==> src/rtl/motor_cmd_rx.sv <==
// Frame parser and motion sequencer between the UART receiver and the H-bridge driver.
// Accepts A5/cmd/chk frames, enforces dead time between motion codes and a command watchdog.
module motor_cmd_rx #(
  parameter logic [7:0]  HEADER         = 8'hA5,
  parameter int unsigned TIMEOUT_CYCLES = 25_000_000,
  parameter int unsigned DEAD_CYCLES    = 500_000,
  parameter int unsigned GAP_CYCLES     = 500_000
) (
  input  logic       clk,
  input  logic       rst,
  input  logic [7:0] rx_data,
  input  logic       rx_valid,
  output logic [7:0] motor_setting,
  output logic       cmd_ack,
  output logic       frame_err,
  output logic       wdog_trip
);

  // state     | meaning
  // S_IDLE    | hunting for HEADER, other bytes dropped
  // S_GET_CMD | header seen, next byte is the command code
  // S_GET_CHK | command latched, next byte is the checksum
  localparam logic [1:0] S_IDLE    = 2'd0;
  localparam logic [1:0] S_GET_CMD = 2'd1;
  localparam logic [1:0] S_GET_CHK = 2'd2;

  localparam logic [7:0] CODE_STOP = 8'd5;

  localparam int WD_W = $clog2(TIMEOUT_CYCLES + 1);
  localparam int DT_W = $clog2(DEAD_CYCLES + 1);
  localparam int GP_W = $clog2(GAP_CYCLES + 1);

  localparam logic [WD_W-1:0] WD_LIMIT = WD_W'(TIMEOUT_CYCLES);
  localparam logic [WD_W-1:0] WD_LAST  = WD_W'(TIMEOUT_CYCLES - 1);
  localparam logic [WD_W-1:0] WD_ONE   = WD_W'(1);
  localparam logic [DT_W-1:0] DT_LOAD  = DT_W'(DEAD_CYCLES);
  localparam logic [DT_W-1:0] DT_ONE   = DT_W'(1);
  localparam logic [GP_W-1:0] GP_LOAD  = GP_W'(GAP_CYCLES);
  localparam logic [GP_W-1:0] GP_ONE   = GP_W'(1);

  logic [1:0]      state, state_nxt;
  logic [7:0]      cmd_q, cmd_nxt;
  logic [GP_W-1:0] gap_cnt, gap_nxt;
  logic            accept, bad_frame, gap_abort;
  logic            chk_ok, code_ok;

  logic [7:0]      motor_nxt;
  logic [7:0]      pend_q, pend_nxt;
  logic            pend_valid, pend_valid_nxt;
  logic [DT_W-1:0] dead_cnt, dead_nxt;
  logic [WD_W-1:0] wd_cnt, wd_nxt;
  logic            trip;
  logic            dead_done;

  assign chk_ok  = (rx_data == ~cmd_q);
  assign code_ok = (cmd_q >= 8'd1) && (cmd_q <= CODE_STOP);

  always_comb begin
    state_nxt = state;
    cmd_nxt   = cmd_q;
    gap_nxt   = gap_cnt;
    accept    = 1'b0;
    bad_frame = 1'b0;
    gap_abort = 1'b0;
    case (state)
      S_IDLE: begin
        gap_nxt = '0;
        if (rx_valid && (rx_data == HEADER)) begin
          state_nxt = S_GET_CMD;
          gap_nxt   = GP_LOAD;
        end
      end
      S_GET_CMD, S_GET_CHK: begin
        if (rx_valid) begin
          if (state == S_GET_CMD) begin
            cmd_nxt   = rx_data;
            state_nxt = S_GET_CHK;
            gap_nxt   = GP_LOAD;
          end else begin
            state_nxt = S_IDLE;
            gap_nxt   = '0;
            if (chk_ok && code_ok) accept = 1'b1;
            else                   bad_frame = 1'b1;
          end
        end else if (gap_cnt <= GP_ONE) begin
          // A byte arriving on the expiry cycle takes the branch above instead.
          gap_abort = 1'b1;
          state_nxt = S_IDLE;
          gap_nxt   = '0;
        end else begin
          gap_nxt = gap_cnt - GP_ONE;
        end
      end
      default: begin
        state_nxt = S_IDLE;
        gap_nxt   = '0;
      end
    endcase
  end

  assign dead_done = pend_valid && (dead_cnt <= DT_ONE);

  always_comb begin
    motor_nxt      = motor_setting;
    pend_nxt       = pend_q;
    pend_valid_nxt = pend_valid;
    dead_nxt       = dead_cnt;
    wd_nxt         = wd_cnt;
    trip           = 1'b0;

    if (pend_valid) begin
      if (dead_done) begin
        motor_nxt      = pend_q;
        pend_valid_nxt = 1'b0;
        dead_nxt       = '0;
      end else begin
        dead_nxt = dead_cnt - DT_ONE;
      end
    end

    if (accept) begin
      wd_nxt = '0;
      if (pend_valid) begin
        // Output is already stop; only the pending target changes.
        if (cmd_q == CODE_STOP) begin
          motor_nxt      = CODE_STOP;
          pend_nxt       = CODE_STOP;
          pend_valid_nxt = 1'b0;
          dead_nxt       = '0;
        end else begin
          pend_nxt = cmd_q;
          if (dead_done) motor_nxt = cmd_q;
        end
      end else if (cmd_q != motor_setting) begin
        if ((cmd_q == CODE_STOP) || (motor_setting == CODE_STOP)) begin
          motor_nxt = cmd_q;
        end else begin
          motor_nxt      = CODE_STOP;
          pend_nxt       = cmd_q;
          pend_valid_nxt = 1'b1;
          dead_nxt       = DT_LOAD;
        end
      end
    end else if (wd_cnt == WD_LAST) begin
      trip           = 1'b1;
      wd_nxt         = WD_LIMIT;
      motor_nxt      = CODE_STOP;
      pend_nxt       = CODE_STOP;
      pend_valid_nxt = 1'b0;
      dead_nxt       = '0;
    end else if (wd_cnt != WD_LIMIT) begin
      wd_nxt = wd_cnt + WD_ONE;
    end
  end

  always_ff @(posedge clk or posedge rst) begin
    if (rst) begin
      state         <= S_IDLE;
      cmd_q         <= 8'd0;
      gap_cnt       <= '0;
      motor_setting <= CODE_STOP;
      pend_q        <= CODE_STOP;
      pend_valid    <= 1'b0;
      dead_cnt      <= '0;
      wd_cnt        <= '0;
      cmd_ack       <= 1'b0;
      frame_err     <= 1'b0;
      wdog_trip     <= 1'b0;
    end else begin
      state         <= state_nxt;
      cmd_q         <= cmd_nxt;
      gap_cnt       <= gap_nxt;
      motor_setting <= motor_nxt;
      pend_q        <= pend_nxt;
      pend_valid    <= pend_valid_nxt;
      dead_cnt      <= dead_nxt;
      wd_cnt        <= wd_nxt;
      cmd_ack       <= accept;
      frame_err     <= bad_frame | gap_abort;
      wdog_trip     <= trip;
    end
  end

endmodule

==> config.mk <==
export PLATFORM = ihp-sg13g2
export DESIGN_NAME = motor_cmd_rx
export DESIGN_NICKNAME = d
export VERILOG_FILES = /design/src/rtl/motor_cmd_rx.sv
export SDC_FILE = /design/constraint.sdc
export NUM_CORES = 1
export LEC_CHECK = 0
export BUFFER_PORTS_ARGS = -buffer_cell sg13g2_buf_2
export CAP_MARGIN = 30
export CORE_MARGIN = 20
export CORE_UTILIZATION = 35
export CTS_CLUSTER_DIAMETER = 200
export CTS_CLUSTER_SIZE = 4
export DETAILED_ROUTE_END_ITERATION = 10
export PLACE_DENSITY = 0.64
export SYNTH_ARGS = -nofsm -noshare
export SYNTH_HDL_FRONTEND = slang
export SYNTH_SLANG_ARGS = --single-unit
==> constraint.sdc <==
create_clock -name clk -period 1.9 [get_ports clk]
set_input_delay 0.19 -clock clk [delete_from_list [all_inputs] [get_ports clk]]
set_output_delay 0.19 -clock clk [all_outputs]
set_load 0.02 [all_outputs]
==> out/metrics.yaml, run 1 <==
outcome:
  status: "complete, but fails checks"
  failed_checks: "max-fanout violations"
hold_path:
  hold_path_startpoint: "rx_data[3]"
  holdPathStages: 2
  holdPathEnd: "cmd_q[3]"
  hp-class: "in -> reg"
synthesis:
  ys_warn_count: 1
  ys_ff_latch: 88
  synthesized_netlist_cell_count: 480
  synth.distinct_cells: 32
  netlist_area_sq_um: 8290
  synth_seq_area_share: 0.520
  synth_nets: 491
  synth_area_per_cell_sq_um: 17.3
critical_path:
  setup.reg_to_reg.worst_slack_ps: 190
  timing.rr.start: "cmd_q[7]"
  timing.critical_path.from_type: "register"
  ff2ff_path_depth: 6
  r2r-end: "wd_cnt[7]"
  timing.critical_path.to_type: "register"
  type_of_the_setup_path_with_the_least_slack: "reg -> reg"
  worstPathMaxFanout: 8
  cp.required_ps: 2070
  cp_data_arrival_time_ps: 1880
grt:
  grt_util_overall: 0.0484
  initial_antenna_violation_count: 0
  grt_max_degree: 17
  grt_pass1_vias: 3521
  gr-total-overflow: 0
  grt_first_pass_wirelength_microns: 21400
power:
  p_leak_nw: 930
  share_of_power_burned_in_combinational_logic: 0.014
  power_density_nw_per_um2: 475
  sequentialPowerShare: 0.563
  switching_power_mw: 0.627
  switching_share: 0.143
  peakVddDrop_mv: 5.70
  totalPowerFinal_mw: 4.38
  internal_power_mw: 3.75
  clkPwrFrac: 0.423
place:
  detailedPlace.worstSlack_ps: 215
  placed_cells: 504
  place.port_buffers: 21
  routabilityCongestion: 0.485
  dpl.hpwl_microns: 9660
  placed_cell_area_sq_um: 8430
routing:
  ant_nets: 0
  detailroute.via_count: 3379
  total_routed_wirelength_microns: 12900
  routedWlPerCell_microns: 24.3
  remaining_drc_errors: 0
  drt-pass1-iter-count: 4
  drt_first_iter_violations: 181
  detail_route.vias_per_cell: 6.39
sta:
  min_tclk_post_route_ps: 1710
  skew_ps: 6.02
  whs_ps: 106
  finalCritPeriodShare: 0.900
  setup_ws_ps: 190
  slew-limit-headroom: 0.840
  achievable-frequency_mhz: 585
  setup_tns_ps: 0
  final-max-slew-violation-count: 0
  pins_over_their_fanout_limit: 1
  timing.final.hold_violations: 0
  final-setup-viol-count: 0
  rsz0062_at_grt: "no"
  timing_worst_slew_pin_value_ps: 402
final_layout:
  area_delta_synth_final_pct: 11.3
  antenna_cells_inserted: 0
  layout_common_cells: "sg13g2_dfrbpq_1 (88), sg13g2_nor2_1 (58), sg13g2_o21ai_1 (42), sg13g2_buf_1 (35), sg13g2_xor2_1 (30)"
  final_common_cell: "sg13g2_dfrbpq_1"
  drive_gt1_frac: 0.0870
  final_non_filler_cell_area_sq_um: 9220
  finalNonFillerCells: 529
  final_core_util: 0.397
  nNetsFinal: 534
clocking:
  post_cts_hold_buffer_count: 0
  path_clk_slew_ps: 30
  cts_tree: "built"
  numCtsBuffers: 17
  cts_sinks: 88
  cts_max_path_buffers: 2
  insertion_delay_ps: 290
  clock-root-buffer: "sg13g2_buf_8"
  clock_tree.htree_level_count: 4
  postCtsSetupRepairBufs: 0
  ctsResizeCount: 0
die:
  dieHeight_microns: 194
  initial_core_util: 0.357
  fp.dieW_microns: 194
  n_tap_cell: 0
  core_area_sq_um: 23200
  ioPinCount: 22
  core.rowCount: 40
  dieArea_sq_um: 37600
flow_run:
  max-cap-violations: 0
## synth_stat cells
library cell	number	area [sq um]
sg13g2_or3_1	3	38.1
sg13g2_and2_1	10	90.7
sg13g2_inv_1	17	92.5
sg13g2_and4_1	2	29.0
sg13g2_buf_2	9	81.6
sg13g2_xnor2_1	25	363
sg13g2_or2_1	6	54.4
sg13g2_a22oi_1	1	10.8
sg13g2_nand3b_1	3	38.1
sg13g2_nand4_1	14	152
sg13g2_a21oi_1	13	118
sg13g2_or4_1	6	87.1
sg13g2_nand3_1	16	145
sg13g2_nor3_2	1	16.3
sg13g2_buf_1	19	138
sg13g2_nor4_2	5	109
sg13g2_nor3_1	21	191
sg13g2_a21o_1	4	50.8
sg13g2_nand2_2	1	10.9
sg13g2_a221oi_1	1	14.5
sg13g2_buf_8	3	70.8
sg13g2_xor2_1	30	435
sg13g2_nor4_1	18	196
sg13g2_nor2_1	58	421
sg13g2_nand2b_1	8	72.6
sg13g2_buf_4	1	14.5
sg13g2_nor2b_1	14	127
sg13g2_nand2_1	27	196
sg13g2_dfrbpq_1	88	4310
sg13g2_mux2_1	10	181
sg13g2_o21ai_1	42	381
sg13g2_and3_1	4	50.8
## sequential cells by signal (all words and copies together) (netlist names)
name,cells
frame_err,1
wdog_trip,1
pend_valid,1
cmd_q,8
pend_q,3
state,2
gap_cnt,19
dead_cnt,19
cmd_ack,1
wd_cnt,25
motor_setting,8
## cell type report
class / count / area, sq um
fillers: 1410 / 14000
flip-flops and latches: 88 / 4310
multi-input cells: 343 / 3580
clock buffers: 17 / 749
repair buffers: 56 / 445
inverters: 17 / 94.3
clock inverters: 8 / 43.5
## metal layers
layer	vias up	wire, microns	track usage
Metal2	1542	7000	0.120
Metal3	45	5630	0.0783
Metal4	0	222	0
Metal5	-	0	0
Metal1	1792	-	-
## critical path: stages (launching register included)
cell             delay, ps
sg13g2_dfrbpq_1        210
sg13g2_or4_1           250
sg13g2_or4_1           260
sg13g2_nor4_1          360
sg13g2_buf_1           230
sg13g2_buf_1           200
sg13g2_nor2_1           70
## power by group through the flow
stage          registers, mW  logic, mW  clock network, mW
3_3_place_gp            2.49     0.0626                  0
5_1_grt                 2.47     0.0698               1.95
2_1_floorplan           2.49     0.0420                  0
4_1_cts                 2.47     0.0641               1.88
3_5_place_dp            2.49     0.0639                  0
6_report                2.47     0.0630               1.85
## logic make-up (layout without fill, tap and decap cells)
family          after synthesis  in the layout  synth area share
buf+inv                      49             98            0.0479
xor+xnor                     55             55            0.0963
mux                          10             10            0.0219
compound gates               61             61            0.0694
flops                        88             88             0.520
simple gates                217            217             0.244
## worst max path at each step
stage / from / to / slack, ps
3_5_place_dp: cmd_q[7] / wd_cnt[7] / 210
4_1_cts: cmd_q[7] / wd_cnt[6] / 210
3_3_place_gp: cmd_q[0] / dead_cnt[9] / 250
5_1_grt: cmd_q[7] / wd_cnt[2] / 70
2_1_floorplan: wd_cnt[0] / wd_cnt[21] / 430
6_report: cmd_q[7] / wd_cnt[7] / 190
Note: power is estimated with default switching activity, not from simulation.
==> run 2: changes to the inputs <==
- BUFFER_PORTS_ARGS: -buffer_cell sg13g2_buf_2 -> unset
- DONT_BUFFER_PORTS: unset -> 1
- PLACE_DENSITY: 0.64 -> 0.62
==> out/metrics.yaml, run 2 (synthesis results as in run 1) <==
outcome:
  status: "complete, but fails checks"
  failed_checks: "max-fanout violations"
die:
  fp.dieW_microns: 194
  initial_core_util: 0.357
  dieArea_sq_um: 37600
  core_area_sq_um: 23200
  core.rowCount: 40
  ioPinCount: 22
  n_tap_cell: 0
  dieHeight_microns: 194
critical_path:
  cpPeakStageDelay_ps: 380
  startpoint: "cmd_q[7]"
  setup.reg_to_reg.worst_slack_ps: 140
  cp.required_ps: 2080
  worst-path-buf-inv: 2
  slowest_stage: "sg13g2_nor4_1"
  top_delay_family_on_crit_path: "simple AND/OR/NAND/NOR gates"
  timing.critical_path.from_type: "register"
  worstPathMaxFanout: 8
  crit_path_cell_trace: "or4_1 > or4_1 > nor4_1 > buf_1 > buf_1 > nor2_1"
  cp_data_arrival_time_ps: 1940
  type_of_the_setup_path_with_the_least_slack: "reg -> reg"
  timing.rr.start: "cmd_q[7]"
  timing.critical_path.to_type: "register"
clocking:
  insertion_delay_ps: 300
  clock-root-buffer: "sg13g2_buf_8"
  cts_sinks: 88
  numCtsBuffers: 17
  cts_max_path_buffers: 2
  cts_tree: "built"
  clock_tree.htree_level_count: 4
  path_clk_slew_ps: 30
  postCtsSetupRepairBufs: 0
sta:
  pins_over_their_fanout_limit: 1
  min_tclk_post_route_ps: 1760
  final-setup-viol-count: 0
  finalCritPeriodShare: 0.927
  timing_worst_slew_pin_value_ps: 403
  timing.final.hold_violations: 0
  rsz0062_at_grt: "no"
  slew-limit-headroom: 0.839
  achievable-frequency_mhz: 568
  skew_ps: 13.2
  setup_tns_ps: 0
  final-max-slew-violation-count: 0
  setup_ws_ps: 139
final_layout:
  antenna_cells_inserted: 0
  largest-register: "wd_cnt"
  nNetsFinal: 512
  reg_top3: "wd_cnt x25, dead_cnt x19, gap_cnt x19"
  layout_common_cells: "sg13g2_dfrbpq_1 (88), sg13g2_nor2_1 (58), sg13g2_o21ai_1 (42), sg13g2_buf_1 (32), sg13g2_xor2_1 (30)"
  drive_gt1_frac: 0.0513
  final_common_cell: "sg13g2_dfrbpq_1"
  area_delta_synth_final_pct: 9.02
  largest_register_ffs: 25
routing:
  routed-wl-metal3_microns: 5690
  ant_nets: 0
  detail_route.vias_per_cell: 6.51
  total_routed_wirelength_microns: 12600
  drt_metal2_wl_microns: 6640
  detailed_routed_wire_length_on_metal4_microns: 282
  routedWlPerCell_microns: 24.9
  drt_first_iter_violations: 145
  remaining_drc_errors: 0
  detailroute.via_count: 3299
  drt-pass1-iter-count: 4
power:
  sequentialPowerShare: 0.564
  share_of_power_burned_in_combinational_logic: 0.012
  clkPwrFrac: 0.423
  power_density_nw_per_um2: 484
  internal_power_mw: 3.75
  switching_share: 0.142
  p_leak_nw: 934
  peakVddDrop_mv: 4.56
  switching_power_mw: 0.620
place:
  detailedPlace.worstSlack_ps: 162
  place.port_buffers: 0
  dpl.hpwl_microns: 9480
  routabilityCongestion: 0.496
flow_run:
  max-cap-violations: 0
hold_path:
  hold_path_startpoint: "rx_data[0]"
  hp-class: "in -> reg"
grt:
  grt_util_overall: 0.0484
  gr-total-overflow: 0
  grt_pass1_vias: 3491
  initial_antenna_violation_count: 0
  grt_max_degree: 17
  grt_first_pass_wirelength_microns: 21200
[run 2: changes by cell type in the layout (fill, tap and decap cells not counted), sizes merged]
cell and change:
dlygate4sd3 +1, buf -23
[run 2: repair_timing]
action | CTS | global route
gates resized for setup | 0 | 0
hold buffers | 1 | 0
hold endpoints to repair | 1 | 0
[run 2: power by group through the flow]
stage	combinational (mW)	clock [mW]	sequential, mW
2_1_floorplan	0.0420	0	2.49
3_3_place_gp	0.0506	0	2.49
3_5_place_dp	0.0521	0	2.49
4_1_cts	0.0534	1.89	2.47
5_1_grt	0.0586	1.96	2.47
6_report	0.0525	1.85	2.47
[run 2: worst paths after layout]
| check | cells after the start | end |
|---|---|---|
| max | 6 | wd_cnt[5] |
| min | 1 | cmd_q[0] |
| max reg2reg | 6 | wd_cnt[5] |
| min reg2reg | 2 | gap_cnt[12] |
| max in group asynchronous | 3 | gap_cnt[3] |
| min in group asynchronous | 2 | dead_cnt[15] |
[run 2: per-layer routing]
layer   track usage  vias up  share of wire
Metal5            0        -        0.00024
Metal1            -     1757              -
Metal3       0.0815       54           0.45
Metal4            0        2          0.022
Metal2        0.116     1486           0.53
[run 2: through the flow]
step	std cells	power (mW)	utilization	hold WS [ps]	instance area, sq um
4_1_cts	507	4.41	0.389	10.5	9040
3_5_place_dp	481	2.54	0.354	293	8230
5_1_grt	507	4.48	0.389	2.55	9040
6_report	507	4.37	0.389	24.7	9040
2_1_floorplan	480	2.53	-	270	8290
3_3_place_gp	481	2.54	0.354	285	8230
[run 2: final cells by class]
cell class	instances	area (sq um)
Clock inverter	8	43.5
Inverter	17	94.3
Sequential cell	88	4310
Timing Repair Buffer	34	258
Fill cell	1441	14200
Multi-Input combinational cell	343	3580
Clock buffer	17	749
[run 2: worst register-to-register path, stage delays in order (launching register included)]
cell and delay, ps:
sg13g2_dfrbpq_1 210, sg13g2_or4_1 260, sg13g2_or4_1 260, sg13g2_nor4_1 380, sg13g2_buf_1 250, sg13g2_buf_1 210
sg13g2_nor2_1 70
==> run 3: changes to the inputs <==
- PLACE_DENSITY: 0.62 -> unset
- PLACE_DENSITY_LB_ADDON: unset -> 0.05
==> out/metrics.yaml, run 3 (synthesis results as in run 1) <==
sta:
  slew-limit-headroom: 0.858
  finalCritPeriodShare: 0.871
  pins_over_their_fanout_limit: 1
  whs_ps: 25.0
  min_tclk_post_route_ps: 1650
  final-setup-viol-count: 0
  setup_tns_ps: 0
  achievable-frequency_mhz: 605
  skew_ps: 4.92
  final-max-slew-violation-count: 0
  timing.final.hold_violations: 0
  rsz0062_at_grt: "no"
  timing_worst_slew_pin_value_ps: 356
place:
  place.port_buffers: 0
  dpl.hpwl_microns: 10100
  placed_cells: 487
  routabilityCongestion: 0.490
critical_path:
  worstPathMaxFanout: 8
  timing.critical_path.from_type: "register"
  type_of_the_setup_path_with_the_least_slack: "reg -> reg"
  timing.critical_path.to_type: "register"
  startpoint: "cmd_q[7]"
  cp_data_arrival_time_ps: 1830
  cp.required_ps: 2080
  timing.rr.start: "cmd_q[7]"
outcome:
  failed_checks: "max-fanout violations"
  status: "complete, but fails checks"
final_layout:
  drive_gt1_frac: 0.0521
  final_common_cell: "sg13g2_dfrbpq_1"
  layout_common_cells: "sg13g2_dfrbpq_1 (88), sg13g2_nor2_1 (58), sg13g2_o21ai_1 (42), sg13g2_buf_1 (37), sg13g2_xor2_1 (30)"
  largest_register_ffs: 25
  finalNonFillerCells: 518
  area_delta_synth_final_pct: 10.6
  final_core_util: 0.395
  reg_top3: "wd_cnt x25, dead_cnt x19, gap_cnt x19"
  nNetsFinal: 523
  antenna_cells_inserted: 0
  largest-register: "wd_cnt"
flow_run:
  max-cap-violations: 0
grt:
  grt_first_pass_wirelength_microns: 22500
  gr-total-overflow: 0
  grt_util_overall: 0.0535
  initial_antenna_violation_count: 0
  grt_max_degree: 17
  grt_pass1_vias: 3626
clocking:
  clock_tree.htree_level_count: 4
  numCtsBuffers: 17
  cts_sinks: 88
  cts_tree: "built"
  insertion_delay_ps: 300
  path_clk_slew_ps: 30
  clock-root-buffer: "sg13g2_buf_8"
  cts_max_path_buffers: 2
routing:
  detailroute.via_count: 3291
  drt_metal2_wl_microns: 7290
  total_routed_wirelength_microns: 13600
  ant_nets: 0
  drt_first_iter_violations: 134
  drt-pass1-iter-count: 4
  remaining_drc_errors: 0
  detailed_routed_wire_length_on_metal4_microns: 59
  detail_route.vias_per_cell: 6.35
  routed-wl-metal3_microns: 6280
  routedWlPerCell_microns: 26.3
die:
  dieArea_sq_um: 37600
  core_area_sq_um: 23200
  core.rowCount: 40
  dieHeight_microns: 194
  fp.dieW_microns: 194
  ioPinCount: 22
  n_tap_cell: 0
  initial_core_util: 0.357
hold_path:
  hp-class: "in -> reg"
  hold_path_startpoint: "rx_data[7]"
power:
  power_density_nw_per_um2: 480
  switching_power_mw: 0.635
  internal_power_mw: 3.76
  clkPwrFrac: 0.425
  peakVddDrop_mv: 7.09
  share_of_power_burned_in_combinational_logic: 0.014
  switching_share: 0.145
  p_leak_nw: 922
  sequentialPowerShare: 0.561
==> run 3: cell types whose count changed in the layout (fill, tap and decap cells not counted), sizes merged <==
cell / delta
buf: +6
dlygate4sd3: +5
==> run 3: routing by layer <==
metal / vias up / share of wire / track usage
Metal1: 1776 / - / -
Metal2: 1495 / 0.53 / 0.128
Metal3: 20 / 0.46 / 0.0895
Metal4: 0 / 0.0043 / 0
Metal5: - / 0 / 0
==> run 3: path summary, 6_finish.rpt <==
kind | endpoint | slack, ps | cells after the start
setup reg to reg | dead_cnt[11] | 250 | 7
setup / recovery | dead_cnt[11] | 250 | 7
max in group asynchronous | dead_cnt[6] | 1230 | 4
min in group asynchronous | wd_cnt[12] | 50 | 1
hold reg to reg | pend_q[1] | 290 | 2
hold / removal | cmd_q[7] | 30 | 1
==> run 3: worst max-delay path: stages, from the launching register on <==
cell	delay, ps
sg13g2_dfrbpq_1	210
sg13g2_or4_1	250
sg13g2_or4_1	260
sg13g2_nor4_2	230
sg13g2_nand2b_1	140
sg13g2_nand3_1	180
sg13g2_buf_2	190
sg13g2_nor2_1	80
==> run 3: power groups by stage <==
stage          registers [mW]  clock network [mW]  logic [mW]
2_1_floorplan            2.49                   0      0.0420
3_3_place_gp             2.49                   0      0.0548
3_5_place_dp             2.49                   0      0.0547
4_1_cts                  2.47                1.91      0.0615
5_1_grt                  2.47                1.98      0.0688
6_report                 2.47                1.87      0.0611
==> run 3: cell type report <==
cell class,instances,area (sq um)
Fill cell,1476,14100
Sequential cell,88,4310
Multi-Input combinational cell,343,3580
Clock buffer,17,749
Timing Repair Buffer,45,385
Inverter,17,94.3
Clock inverter,8,43.5
==> run 3: per-stage QoR <==
stage,setup WS (ps),total power [mW],cell area (sq um)
3_5_place_dp,210,2.54,8270
4_1_cts,210,4.44,9150
6_report,246,4.39,9160
5_1_grt,74.6,4.52,9160
2_1_floorplan,435,2.53,8290
3_3_place_gp,254,2.54,8270
==> run 3: what timing repair did <==
action | CTS | global route
hold buffers | 5 | 1
setup buffers | 0 | 0
resized for setup | 0 | 0
endpoints found under the hold margin | 5 | 1
